===== src/rtl/led_seg_output_pkg.sv =====
// Shared MMIO address map and output-device decode helpers.
// Input-device and output-device register addresses live side by side here.
package led_seg_output_pkg;

    localparam logic [31:0] MMIO_SWITCH_LO_ADDR = 32'hFFFF_FFF1;
    localparam logic [31:0] MMIO_SWITCH_HI_ADDR = 32'hFFFF_FFF3;
    localparam logic [31:0] MMIO_BUTTON_ADDR    = 32'hFFFF_FFF5;

    localparam logic [31:0] MMIO_LED_ADDR       = 32'hFFFF_FFC1;
    localparam logic [31:0] MMIO_SEG_VALUE_ADDR = 32'hFFFF_FFC3;
    localparam logic [31:0] MMIO_SEG_BLANK_ADDR = 32'hFFFF_FFC5;

    localparam int unsigned NUM_DIGITS = 8;
    localparam logic [7:0]  SEG_OFF    = 8'hFF;

    typedef enum logic [1:0] {
        WR_NONE,
        WR_LED,
        WR_SEG,
        WR_BLANK
    } out_sel_t;

    function automatic out_sel_t decode_out(input logic [31:0] addr);
        out_sel_t sel;
        case (addr)
            MMIO_LED_ADDR:       sel = WR_LED;
            MMIO_SEG_VALUE_ADDR: sel = WR_SEG;
            MMIO_SEG_BLANK_ADDR: sel = WR_BLANK;
            default:             sel = WR_NONE;
        endcase
        return sel;
    endfunction

endpackage


===== src/rtl/led_seg_output_hex_to_seg.sv =====
// Combinational hex nibble to 7-segment decoder, active-low {g,f,e,d,c,b,a}.
module hex_to_seg (
    input  logic [3:0] hex,
    output logic [6:0] seg
);

    always_comb begin
        seg = 7'h7F;
        case (hex)
            4'h0: seg = 7'h40;
            4'h1: seg = 7'h79;
            4'h2: seg = 7'h24;
            4'h3: seg = 7'h30;
            4'h4: seg = 7'h19;
            4'h5: seg = 7'h12;
            4'h6: seg = 7'h02;
            4'h7: seg = 7'h78;
            4'h8: seg = 7'h00;
            4'h9: seg = 7'h10;
            4'hA: seg = 7'h08;
            4'hB: seg = 7'h03;
            4'hC: seg = 7'h46;
            4'hD: seg = 7'h21;
            4'hE: seg = 7'h06;
            4'hF: seg = 7'h0E;
            default: seg = 7'h7F;
        endcase
    end

endmodule


===== src/rtl/led_seg_output.sv =====
// MMIO LED bank and 8-digit multiplexed 7-segment display driver.
// Digits are scanned one at a time; each is held for SCAN_DIV clk cycles.
module led_seg_output
    import led_seg_output_pkg::*;
#(
    parameter int unsigned SCAN_DIV = 100000
) (
    input  logic        clk,
    input  logic        rst,
    input  logic        ioCtrl,
    input  logic        memWrite,
    input  logic [31:0] address,
    input  logic [31:0] writeData,
    output logic [15:0] led,
    output logic [7:0]  segEn,
    output logic [7:0]  segOut
);

    localparam int unsigned PW = $clog2(SCAN_DIV);
    localparam logic [PW-1:0] PS_LAST = PW'(SCAN_DIV - 1);

    logic [15:0]   ledReg;
    logic [31:0]   segValue;
    logic [7:0]    blankMask;
    logic [PW-1:0] prescaler;
    logic [2:0]    digitIdx;

    out_sel_t      wr_sel;
    logic [3:0]    nibble;
    logic [6:0]    seg7;
    logic [7:0]    seg_en_nxt;
    logic [7:0]    seg_out_nxt;

    always_comb begin
        wr_sel = WR_NONE;
        if (ioCtrl && memWrite) begin
            wr_sel = decode_out(address);
        end
    end

    always_ff @(posedge clk) begin
        if (!rst) begin
            ledReg    <= '0;
            segValue  <= '0;
            blankMask <= '1;
            led       <= '0;
        end else begin
            case (wr_sel)
                WR_LED:   ledReg    <= writeData[15:0];
                WR_SEG:   segValue  <= writeData;
                WR_BLANK: blankMask <= writeData[7:0];
                default:  ;
            endcase
            led <= ledReg;
        end
    end

    // Register writes never touch the scan counters, so a mid-slot update
    // only changes what the active digit shows.
    always_ff @(posedge clk) begin
        if (!rst) begin
            prescaler <= '0;
            digitIdx  <= '0;
        end else if (prescaler == PS_LAST) begin
            prescaler <= '0;
            digitIdx  <= digitIdx + 3'd1;
        end else begin
            prescaler <= prescaler + 1'b1;
        end
    end

    assign nibble = segValue[{digitIdx, 2'b00} +: 4];

    hex_to_seg u_hex_to_seg (
        .hex (nibble),
        .seg (seg7)
    );

    always_comb begin
        seg_en_nxt  = SEG_OFF;
        seg_out_nxt = SEG_OFF;
        if (!blankMask[digitIdx]) begin
            seg_en_nxt  = ~(8'b1 << digitIdx);
            seg_out_nxt = {1'b1, seg7};
        end
    end

    always_ff @(posedge clk) begin
        if (!rst) begin
            segEn  <= SEG_OFF;
            segOut <= SEG_OFF;
        end else begin
            segEn  <= seg_en_nxt;
            segOut <= seg_out_nxt;
        end
    end

endmodule


===== config.mk =====
export PLATFORM = asap7
export DESIGN_NAME = led_seg_output
export DESIGN_NICKNAME = d
export VERILOG_FILES = /design/src/rtl/led_seg_output_pkg.sv /design/src/rtl/led_seg_output_hex_to_seg.sv /design/src/rtl/led_seg_output.sv
export SDC_FILE = /design/constraint.sdc
export NUM_CORES = 1
export LEC_CHECK = 0
export BUFFER_PORTS_ARGS = -buffer_cell BUFx2_ASAP7_75t_R
export CAP_MARGIN = 20
export CORE_MARGIN = 1.2
export CORE_UTILIZATION = 30
export CORNER = TC
export DETAILED_ROUTE_END_ITERATION = 10
export PLACE_DENSITY = 0.52
export SLEW_MARGIN = 10
export SYNTH_ARGS = -nofsm -noshare
export SYNTH_HDL_FRONTEND = slang
export SYNTH_SLANG_ARGS = --single-unit

===== constraint.sdc =====
# times in ps, capacitances in fF
create_clock -name clk -period 1130 [get_ports clk]
set_input_delay 169.5 -clock clk [delete_from_list [all_inputs] [get_ports clk]]
set_output_delay 169.5 -clock clk [all_outputs]
set_load 5 [all_outputs]

==> results of run 1 <==
==> cells in the mapped netlist, types with 3 or more instances <==
| library cell | instances | area (sq um) |
|---|---|---|
| BUFx2 | 32 | 2.33 |
| OA21x2 | 3 | 0.306 |
| AND2x2 | 24 | 2.10 |
| INVx1 | 47 | 2.06 |
| AND4x1 | 13 | 1.33 |
| NAND2x1 | 72 | 6.30 |
| OR3x1 | 16 | 1.40 |
| AND5x1 | 7 | 0.816 |
| DFFHQNx1 | 107 | 31.2 |
| AOI21x1 | 3 | 0.350 |
| OA211x2 | 53 | 6.18 |
| AO22x1 | 4 | 0.525 |
| OAI21x1 | 4 | 0.467 |
| AO221x1 | 8 | 1.17 |
| AND3x1 | 21 | 1.84 |
| XNOR2x2 | 3 | 0.481 |
| NOR2x1 | 26 | 2.27 |
| OR2x2 | 16 | 1.40 |
| AO21x1 | 27 | 2.36 |
==> routing by layer <==
| metal | GRT usage (%) | part of all wire [%] |
|---|---|---|
| M7 | 0 | 0 |
| M6 | 0 | 0 |
| M5 | 2.71 | 7.3 |
| M4 | 1.98 | 5.5 |
| M3 | 10.3 | 46 |
| M2 | 11.7 | 41 |
==> cell type report <==
| class | count | area, sq um | share of cell area (%) |
|---|---|---|---|
| Multi-Input combinational cell | 315 | 31.5 | 40.5 |
| Tie cell | 1 | 0.0437 | 0.0562 |
| Sequential cell | 107 | 31.2 | 40.1 |
| Timing Repair Buffer | 100 | 7.32 | 9.41 |
| Inverter | 47 | 2.06 | 2.64 |
| Tap cell | 108 | 3.15 | 4.05 |
| Clock inverter | 4 | 0.612 | 0.787 |
| Clock buffer | 12 | 1.91 | 2.46 |
==> cell families after synthesis <==
group | count (synthesis)
AOI/OAI and AO/OA | 106
and+or+nand+nor | 202
other | 1
DFF | 107
buffers and inverters | 80
adders and majority gates | 1
xor gates and xnor gates | 6
==> path summary, 6_finish.rpt <==
check / startpoint / endpoint / slack, ps / depth (start not counted)
setup / recovery: digitIdx[1] / segOut[3] / 639 / 7
hold reg to reg: ledReg[14] / led[14] / 54 / 1
setup reg to reg: digitIdx[1] / segOut[3] / 639 / 7
hold / removal: ledReg[14] / led[14] / 54 / 1
==> report_power, final <==
part	switching [W]	internal, W
Sequential	0.000000332	0.000111
Combinational	0.00000394	0.00000388
Clock	0.0000399	0.0000359
Total	0.0000442	0.000151
==> state kept, by name (all words and copies together), names as in the netlist <==
signal / flops
led: 16
segValue: 32
segEn: 8
digitIdx: 3
blankMask: 8
prescaler: 17
ledReg: 16
segOut: 7
==> through the flow <==
stage | instances | utilization, % | cell area, sq um | power [W]
after global routing | 694 | 35.8 | 77.8 | 0.000201
after CTS | 694 | 35.8 | 77.8 | 0.000197
final | 694 | 35.8 | 77.8 | 0.000195
after floorplan | 503 | - | 67.2 | 0.000120
after global placement | 678 | 34.6 | 75.2 | 0.000125
after detailed placement | 678 | 34.6 | 75.2 | 0.000125
==> qor.txt, run 1 <==
Synthesized net count: 571
Max-slew headroom: 20.4%
Most common cell after layout, fill and taps aside: DFFHQNx1
Post-route ant nets: 0
Hold Vio Cnt, Final: 0
Adder-Cell Fraction of Synth Area: 0.195%
Die height: 17.4 um
Yosys reg bits: 107
Fmax: 2040 MHz
Worst vdd ir: 0.000823 V
Worst EP arrival: 561 ps
Simple-Gate Fraction of Synth Area: 27.3%
Synth Flop Type: DFFHQNx1
Post-synthesis xor/xnor area fraction: 1.45%
CP Max Fanout: 29
Final total negative setup slack: 0 ps
CP Capture Type: register
Die area: 302 sq um
Post-detail-place hpwl: 978 um
Buffers & Inverters on Critical Path: 1
Largest net degree at the start of global routing: 65
H-tree Lvls: 3
GRT Total Usage: 5.42%
Vias post-DR: 4432
Lkg Pwr: 74.0 nW
Layout area overhead: 15.7%
Setup violators final: 0
Critical-path top delay cell: DFFHQNx1
Max-cap violations: 0
Worst path max stage delay: 145 ps
CTS tree: done
DR pass1 iterations: 4
Ys async rst share: 0%
M3 routed WL: 608 um
Fillers: 1046
# IOs: 100
Die X: 17.4 um
Setup ws final: 639 ps
Fin crit share: 43.5%
Seq/Total Area, Yosys: 46.4%
Unrepaired setup endpoints after global routing: false
Largest family of logic cells by synthesized area: simple AND/OR/NAND/NOR gates
First-pass GRT wire length: 2.13 mm
Row count: 54
Initial core utilization: 30.9%
Core ar.: 217 sq um
HP Class: reg2reg
Crit path launch type: register
Vias/cell: 6.39
Netlist cell types: 32
Outcome: finished, final reports clean
# resized after CTS: 0
Slew Limit Fails: 0
Share of layout cells above drive strength 1: 37.4%
Worst hold margin: 53.8 ps
Worst-Margin Slew: 255 ps
Post-synthesis compound-gate area fraction: 17.9%
Post-CTS Hold Fix Bufs: 0
Clk slew on worst S/H paths: 32 ps
Clk Latency, worst-skew pair: 69 ps
DRT M2 WL: 547 um
Maximum clock insertion buffer count: 2
Critical path class: reg2reg
Min Clock Period, post-route: 491 ps
Nets@finish: 649
Final GP Congestion: 0.525
Syn Inst Count: 503
Routed M4 length: 73 um
Post-place setup slack: 620 ps
WL/cell: 1.91 um
Setup Fix Bufs, Post-CTS: 0
CTS root buf: BUFx4
Yosys warns: 1
DRC viols: 0
Routed WL: 1.33 mm
IO Port Bufs: 98
Mapped Area: 67.2 sq um
Ant. Diodes: 0
Vias in the first global route: 4421
PwrDens: 2510 nW/um^2
Grt total ovfl: 0
Crit-path cells: INVx1, AO21x1, AO32x1, AOI211x1, NOR2x1, OR2x2, AO221x1
Worst Skew: 5.62 ps
Crit path required time: 1199 ps
Avg Inst Size Synth: 0.134 sq um
CTS Sinks: 107
Iteration-0 DRC Markers: 124
Most frequent cells in the layout: DFFHQNx1 (107), BUFx2 (98), NAND2x1 (72), OA211x2 (53), INVx1 (47)
Num CTS Buffers: 9
CP top delay family: compound AO/OA/AOI/OAI gates
(Power assumes the default switching activity.)
==> inputs of run 2 (changes only) <==
--- a/config.mk
+++ b/config.mk
@@ -5,13 +5,14 @@
 export SDC_FILE = /design/constraint.sdc
 export NUM_CORES = 1
 export LEC_CHECK = 0
+export ABC_AREA = 1
 export BUFFER_PORTS_ARGS = -buffer_cell BUFx2_ASAP7_75t_R
 export CAP_MARGIN = 20
 export CORE_MARGIN = 1.2
 export CORE_UTILIZATION = 30
 export CORNER = TC
 export DETAILED_ROUTE_END_ITERATION = 10
-export PLACE_DENSITY = 0.52
+export PLACE_DENSITY = 0.53
 export SLEW_MARGIN = 10
 export SYNTH_ARGS = -nofsm -noshare
 export SYNTH_HDL_FRONTEND = slang
==> constraint.sdc (replaced) <==
# times in ps, capacitances in fF
create_clock -name clk -period 430 [get_ports clk]
set_input_delay 64.5 -clock clk [delete_from_list [all_inputs] [get_ports clk]]
set_output_delay 64.5 -clock clk [all_outputs]
set_load 5 [all_outputs]
==> run 2 against run 1 <==
Combinational power grew to 3.3 times the previous value. Power grew to 2.6 times the previous value. Non-clock buffer count increased by 4. Largest power group unchanged. Hold slack got worse by 32 ps. Design area increased by 21%. First-iteration DRC count fell by 33%. Register-to-register slack worse by 540 ps. Largest cell class unchanged.
==> qor.txt, run 2 <==
Outcome: finished, final reports clean
Top Registers: segValue x32, prescaler x17
Routed WL: 1.41 mm
Row count: 61
Largest net degree at the start of global routing: 65
Initial core utilization: 30.6%
DRC viols: 0
# IOs: 100
Max-slew headroom: 56.5%
Share of layout cells above drive strength 1: 26.9%
DR pass1 iterations: 3
Netlist cell types: 34
CTS tree: done
Nets@finish: 851
Post-route ant nets: 0
Core ar.: 275 sq um
Largest reg by FF count: segValue
Slew Limit Fails: 0
Yosys warns: 1
CP Max Fanout: 20
Highest metal used: M5
Iteration-0 DRC Markers: 83
Setup violators final: 0
Fmax: 3020 MHz
Die height: 19.1 um
Fin crit share: 77.0%
Worst Skew: 5.79 ps
Die area: 366 sq um
CP Capture Type: register
Syn Inst Count: 697
Clock share of power: 36.9%
Top cells by area, synth: DFFHQNx1 (37%), NOR2x1 (11%), OAI21x1 (11%)
Most frequent cells in the layout: INVx1 (151), NOR2x1 (108), DFFHQNx1 (107), BUFx2 (98), OAI21x1 (81)
WL/cell: 1.55 um
Routed M4 length: 106 um
Layout area overhead: 12.4%
Ant. Diodes: 0
Min Clock Period, post-route: 331 ps
Worst Hold Launch: writeData[0]
Most frequent cell after synthesis: INVx1
Crit path required time: 486 ps
# resized after CTS: 0
Worst-Margin Slew: 139 ps
Critical path class: reg2reg
Post-detail-place hpwl: 1.11 mm
Worst hold margin: 22.0 ps
CTS Sinks: 107
Unrepaired setup endpoints after global routing: false
Clk Latency, worst-skew pair: 71 ps
H-tree Lvls: 3
Synthesized net count: 765
M3 routed WL: 626 um
IO Port Bufs: 98
Synth Flop Type: DFFHQNx1
Worst Setup SP: digitIdx[0]
Final total negative setup slack: 0 ps
Num CTS Buffers: 9
Most frequent cells after synthesis: INVx1 (151), NOR2x1 (108), DFFHQNx1 (107)
Post-CTS Hold Fix Bufs: 0
HP Class: in2reg
Vias in the first global route: 5125
Comb power frac: 5.1%
Area leader, netlist: DFFHQNx1
R2R setup slack: 99 ps
Part of the power in registers: 58.0%
Max reg flops: 32
Vias post-DR: 5025
Grt total ovfl: 0
Sw power: 0.000121 W
First-pass GRT wire length: 2.34 mm
Final GP Congestion: 0.533
Avg Inst Size Synth: 0.120 sq um
PwrDens: 5350 nW/um^2
Switch share: 24.0%
Worst EP arrival: 387 ps
Yosys reg bits: 107
DRT M2 WL: 624 um
Maximum clock insertion buffer count: 2
Crit path launch type: register
Finished layout cell area: 94.4 sq um
GRT Total Usage: 4.89%
Lkg Pwr: 87.6 nW
Max-cap violations: 0
Placement Cell Area: 92.1 sq um
Most common cell after layout, fill and taps aside: INVx1
Int Power: 0.000383 W
CTS root buf: BUFx4
Beginning of the worst register-to-register path: digitIdx[0]
Ys async rst share: 0%
Die X: 19.1 um
Synth top area share: 37.2%
Worst vdd ir: 0.00181 V
Vias/cell: 5.52
Setup Fix Bufs, Post-CTS: 0
Seq/Total Area, Yosys: 37.2%
Mapped Area: 84.0 sq um
Hold Vio Cnt, Final: 0
Clk slew on worst S/H paths: 32 ps
-- run 2: logic make-up after synthesis --
kind of cell / Yosys count / synth area share (%)
AND/OR/NAND/NOR: 283 / 33.6
buffers and inverters: 188 / 12.4
AO/OA/AOI/OAI: 115 / 16.2
flip-flops: 107 / 37.2
XOR/XNOR: 3 / 0.573
other: 1 / 0.0521
-- run 2: area by class of cell --
class	count	area, sq um
tie cells	1	0.0437
repair buffers	104	7.80
multi-input cells	401	42.3
inverters	159	7.14
clock buffers	12	1.63
fillers	1390	180
flip-flops and latches	107	31.2
clock inverters	4	0.671
well taps	122	3.56
-- run 2: power groups by stage --
stage                     clock, W  sequential [W]  combinational (W)
after global placement           0        0.000306          0.0000262
after CTS                 0.000191        0.000293          0.0000263
after floorplan                  0        0.000306          0.0000137
after detailed placement         0        0.000306          0.0000262
final                     0.000186        0.000293          0.0000258
after global routing      0.000200        0.000293          0.0000276
-- run 2: routing by layer --
layer,GRT usage [%],up-vias
M1,-,2278
M2,11.0,2534
M3,9.17,157
M4,2.10,56
M5,1.78,0
M6,0,0
M7,0,-
-- run 2: stage by stage --
step,utilization [%],instances,power (W),worst slack [ps]
after floorplan,-,697,0.000320,146
after global placement,33.5,894,0.000332,99.3
after detailed placement,33.5,894,0.000332,98.9
after CTS,34.3,910,0.000511,99.2
after global routing,34.3,910,0.000521,88.0
final,34.3,910,0.000505,98.9
-- run 2: final timing paths --
path	to	cells after the start
worst max-delay path	segOut[0]	9
worst min-delay path	blankMask[0]	3
worst max register to register	segOut[0]	9
worst min register to register	led[6]	1
-- run 2: critical path, stage by stage (launching register included) --
cell	delay [ps]
DFFHQNx1	69
BUFx3	56
NOR2x2	38
INVx1	26
OAI22x1	17
OAI21x1	19
NAND2x2	23
AOI21x1	29
OAI21x1	21
NAND2x2	15
==> inputs of run 3 (changes only) <==
--- a/config.mk
+++ b/config.mk
@@ -12,7 +12,7 @@
 export CORE_UTILIZATION = 30
 export CORNER = TC
 export DETAILED_ROUTE_END_ITERATION = 10
-export PLACE_DENSITY = 0.53
+export PLACE_DENSITY = 0.51
 export SLEW_MARGIN = 10
 export SYNTH_ARGS = -nofsm -noshare
 export SYNTH_HDL_FRONTEND = slang
==> constraint.sdc (replaced) <==
# times in ps, capacitances in fF
create_clock -name clk -period 316 [get_ports clk]
set_input_delay 47.4 -clock clk [delete_from_list [all_inputs] [get_ports clk]]
set_output_delay 47.4 -clock clk [all_outputs]
set_load 5 [all_outputs]
==> run 3 against run 2 <==
Global-route usage grew 0.070 points. Combinational power grew 39%. First-iteration DRC count decreased by 3.6%. Non-clock buffer count rose by 12. Wire length is 1.4% higher. Power rose by 35%. Design area increased by 1.1%. Critical path type unchanged. Largest cell class unchanged.
==> qor.txt, run 3 (synthesis gave the netlist of run 2 again) <==
Outcome: finished, final reports clean
Worst-Margin Slew: 126 ps
Largest reg by FF count: segValue
Nets@finish: 863
Crit-path cells: BUFx3, NOR2x2, INVx1, OAI22x1, OAI21x1, NAND2x2, AOI21x1, OAI21x1, NAND2x2
Critical-path top delay cell: DFFHQNx1
HP Class: in2reg
Worst path max stage delay: 72 ps
Vias post-DR: 5126
Initial core utilization: 30.6%
Num CTS Buffers: 9
Finished layout cell area: 95.4 sq um
Setup violators final: 0
Layout area overhead: 13.6%
GRT Total Usage: 4.96%
Crit path required time: 373 ps
Beginning of the worst register-to-register path: digitIdx[0]
Min Clock Period, post-route: 300 ps
Fmax: 3340 MHz
Switch share: 23.4%
Die area: 366 sq um
Post-detail-place hpwl: 1.16 mm
Slew Limit Fails: 0
Unrepaired setup endpoints after global routing: false
Worst vdd ir: 0.00278 V
Top Registers: segValue x32, prescaler x17
CTS root buf: BUFx4
DR pass1 iterations: 3
H-tree Lvls: 3
Die height: 19.1 um
Clk slew on worst S/H paths: 32 ps
# resized after CTS: 0
Comb power frac: 5.2%
Routed M4 length: 100 um
WL/cell: 1.55 um
CTS tree: done
Placement Cell Area: 93.4 sq um
PwrDens: 7150 nW/um^2
Largest net degree at the start of global routing: 40
# IOs: 100
Vias/cell: 5.56
Share of layout cells above drive strength 1: 28.0%
Worst Hold Launch: writeData[2]
Buffers & Inverters on Critical Path: 2
Maximum clock insertion buffer count: 2
Max-slew headroom: 60.6%
Int Power: 0.000522 W
Clk Latency, worst-skew pair: 68 ps
Clock share of power: 36.3%
CP Capture Type: register
Max-cap violations: 0
CP Max Fanout: 9
Fin crit share: 94.9%
Max reg flops: 32
M3 routed WL: 660 um
Setup Fix Bufs, Post-CTS: 0
Fillers: 1387
Grt total ovfl: 0
Most frequent cells in the layout: INVx1 (151), NOR2x1 (108), DFFHQNx1 (107), BUFx2 (99), OAI21x1 (81)
CTS Sinks: 107
Hold Vio Cnt, Final: 0
Final total negative setup slack: 0 ps
Row count: 61
Post-CTS Hold Fix Bufs: 0
Core ar.: 275 sq um
Routed WL: 1.43 mm
Final GP Congestion: 0.543
Vias in the first global route: 5112
Pwr Total: 0.000682 W
Worst Skew: 4.77 ps
Part of the power in registers: 58.4%
Worst Setup SP: digitIdx[0]
Ant. Diodes: 0
First-pass GRT wire length: 2.36 mm
CP top delay family: compound AO/OA/AOI/OAI gates
DRC viols: 0
Worst EP arrival: 357 ps
Crit path launch type: register
Post-route ant nets: 0
Lkg Pwr: 90.5 nW
Critical path class: reg2reg
Worst hold margin: 5.69 ps
Die X: 19.1 um
Sw power: 0.000159 W
DRT M2 WL: 618 um
IO Port Bufs: 98
Iteration-0 DRC Markers: 80
Most common cell after layout, fill and taps aside: INVx1
[run 3: layout make-up]
class                           instances  area (sq um)  share of cell area (%)
Clock buffer                           13          1.71                    1.79
Clock inverter                          3         0.321                   0.336
Inverter                              159          7.14                    7.49
Multi-Input combinational cell        401          42.3                    44.4
Sequential cell                       107          31.2                    32.7
Tap cell                              122          3.56                    3.73
Tie cell                                1        0.0437                  0.0459
Timing Repair Buffer                  116          9.08                    9.52
[run 3: power by group through the flow]
| stage | Clock, W | Combinational, W | Sequential [W] |
|---|---|---|---|
| final | 0.000248 | 0.0000358 | 0.000399 |
| after global routing | 0.000265 | 0.0000382 | 0.000398 |
| after CTS | 0.000254 | 0.0000364 | 0.000399 |
| after detailed placement | 0 | 0.0000364 | 0.000417 |
| after global placement | 0 | 0.0000363 | 0.000416 |
| after floorplan | 0 | 0.0000186 | 0.000416 |
[run 3: metal layers]
layer  up-vias  part of all wire [%]  global-route usage (%)
M2        2630                    43                    11.0
M5           0                   3.5                    1.33
M4          47                   7.0                    2.39
M7           -                     0                       0
M6           0                     0                       0
M1        2302                     -                       -
M3         147                    46                    9.61
[run 3: path summary, 6_finish.rpt]
path | depth (start not counted) | end | slack (ps)
worst max-delay path | 9 | segOut[0] | 16
worst max register to register | 9 | segOut[0] | 16
worst min register to register | 1 | led[6] | 49
worst min-delay path | 3 | blankMask[2] | 6
[run 3: metrics by stage]
stage | utilization (%) | instances | setup WS, ps
2_1_floorplan | - | 697 | 31.6
4_1_cts | 34.7 | 922 | 14.9
5_1_grt | 34.7 | 922 | 2.18
3_5_place_dp | 34.0 | 906 | 16.2
3_3_place_gp | 34.0 | 906 | 18.5
6_report | 34.7 | 922 | 16.2
[run 3: tightest hold or removal path, stage by stage]
cell,delay [ps]
BUFx2,17
NAND3x1,16
NAND3x1,10
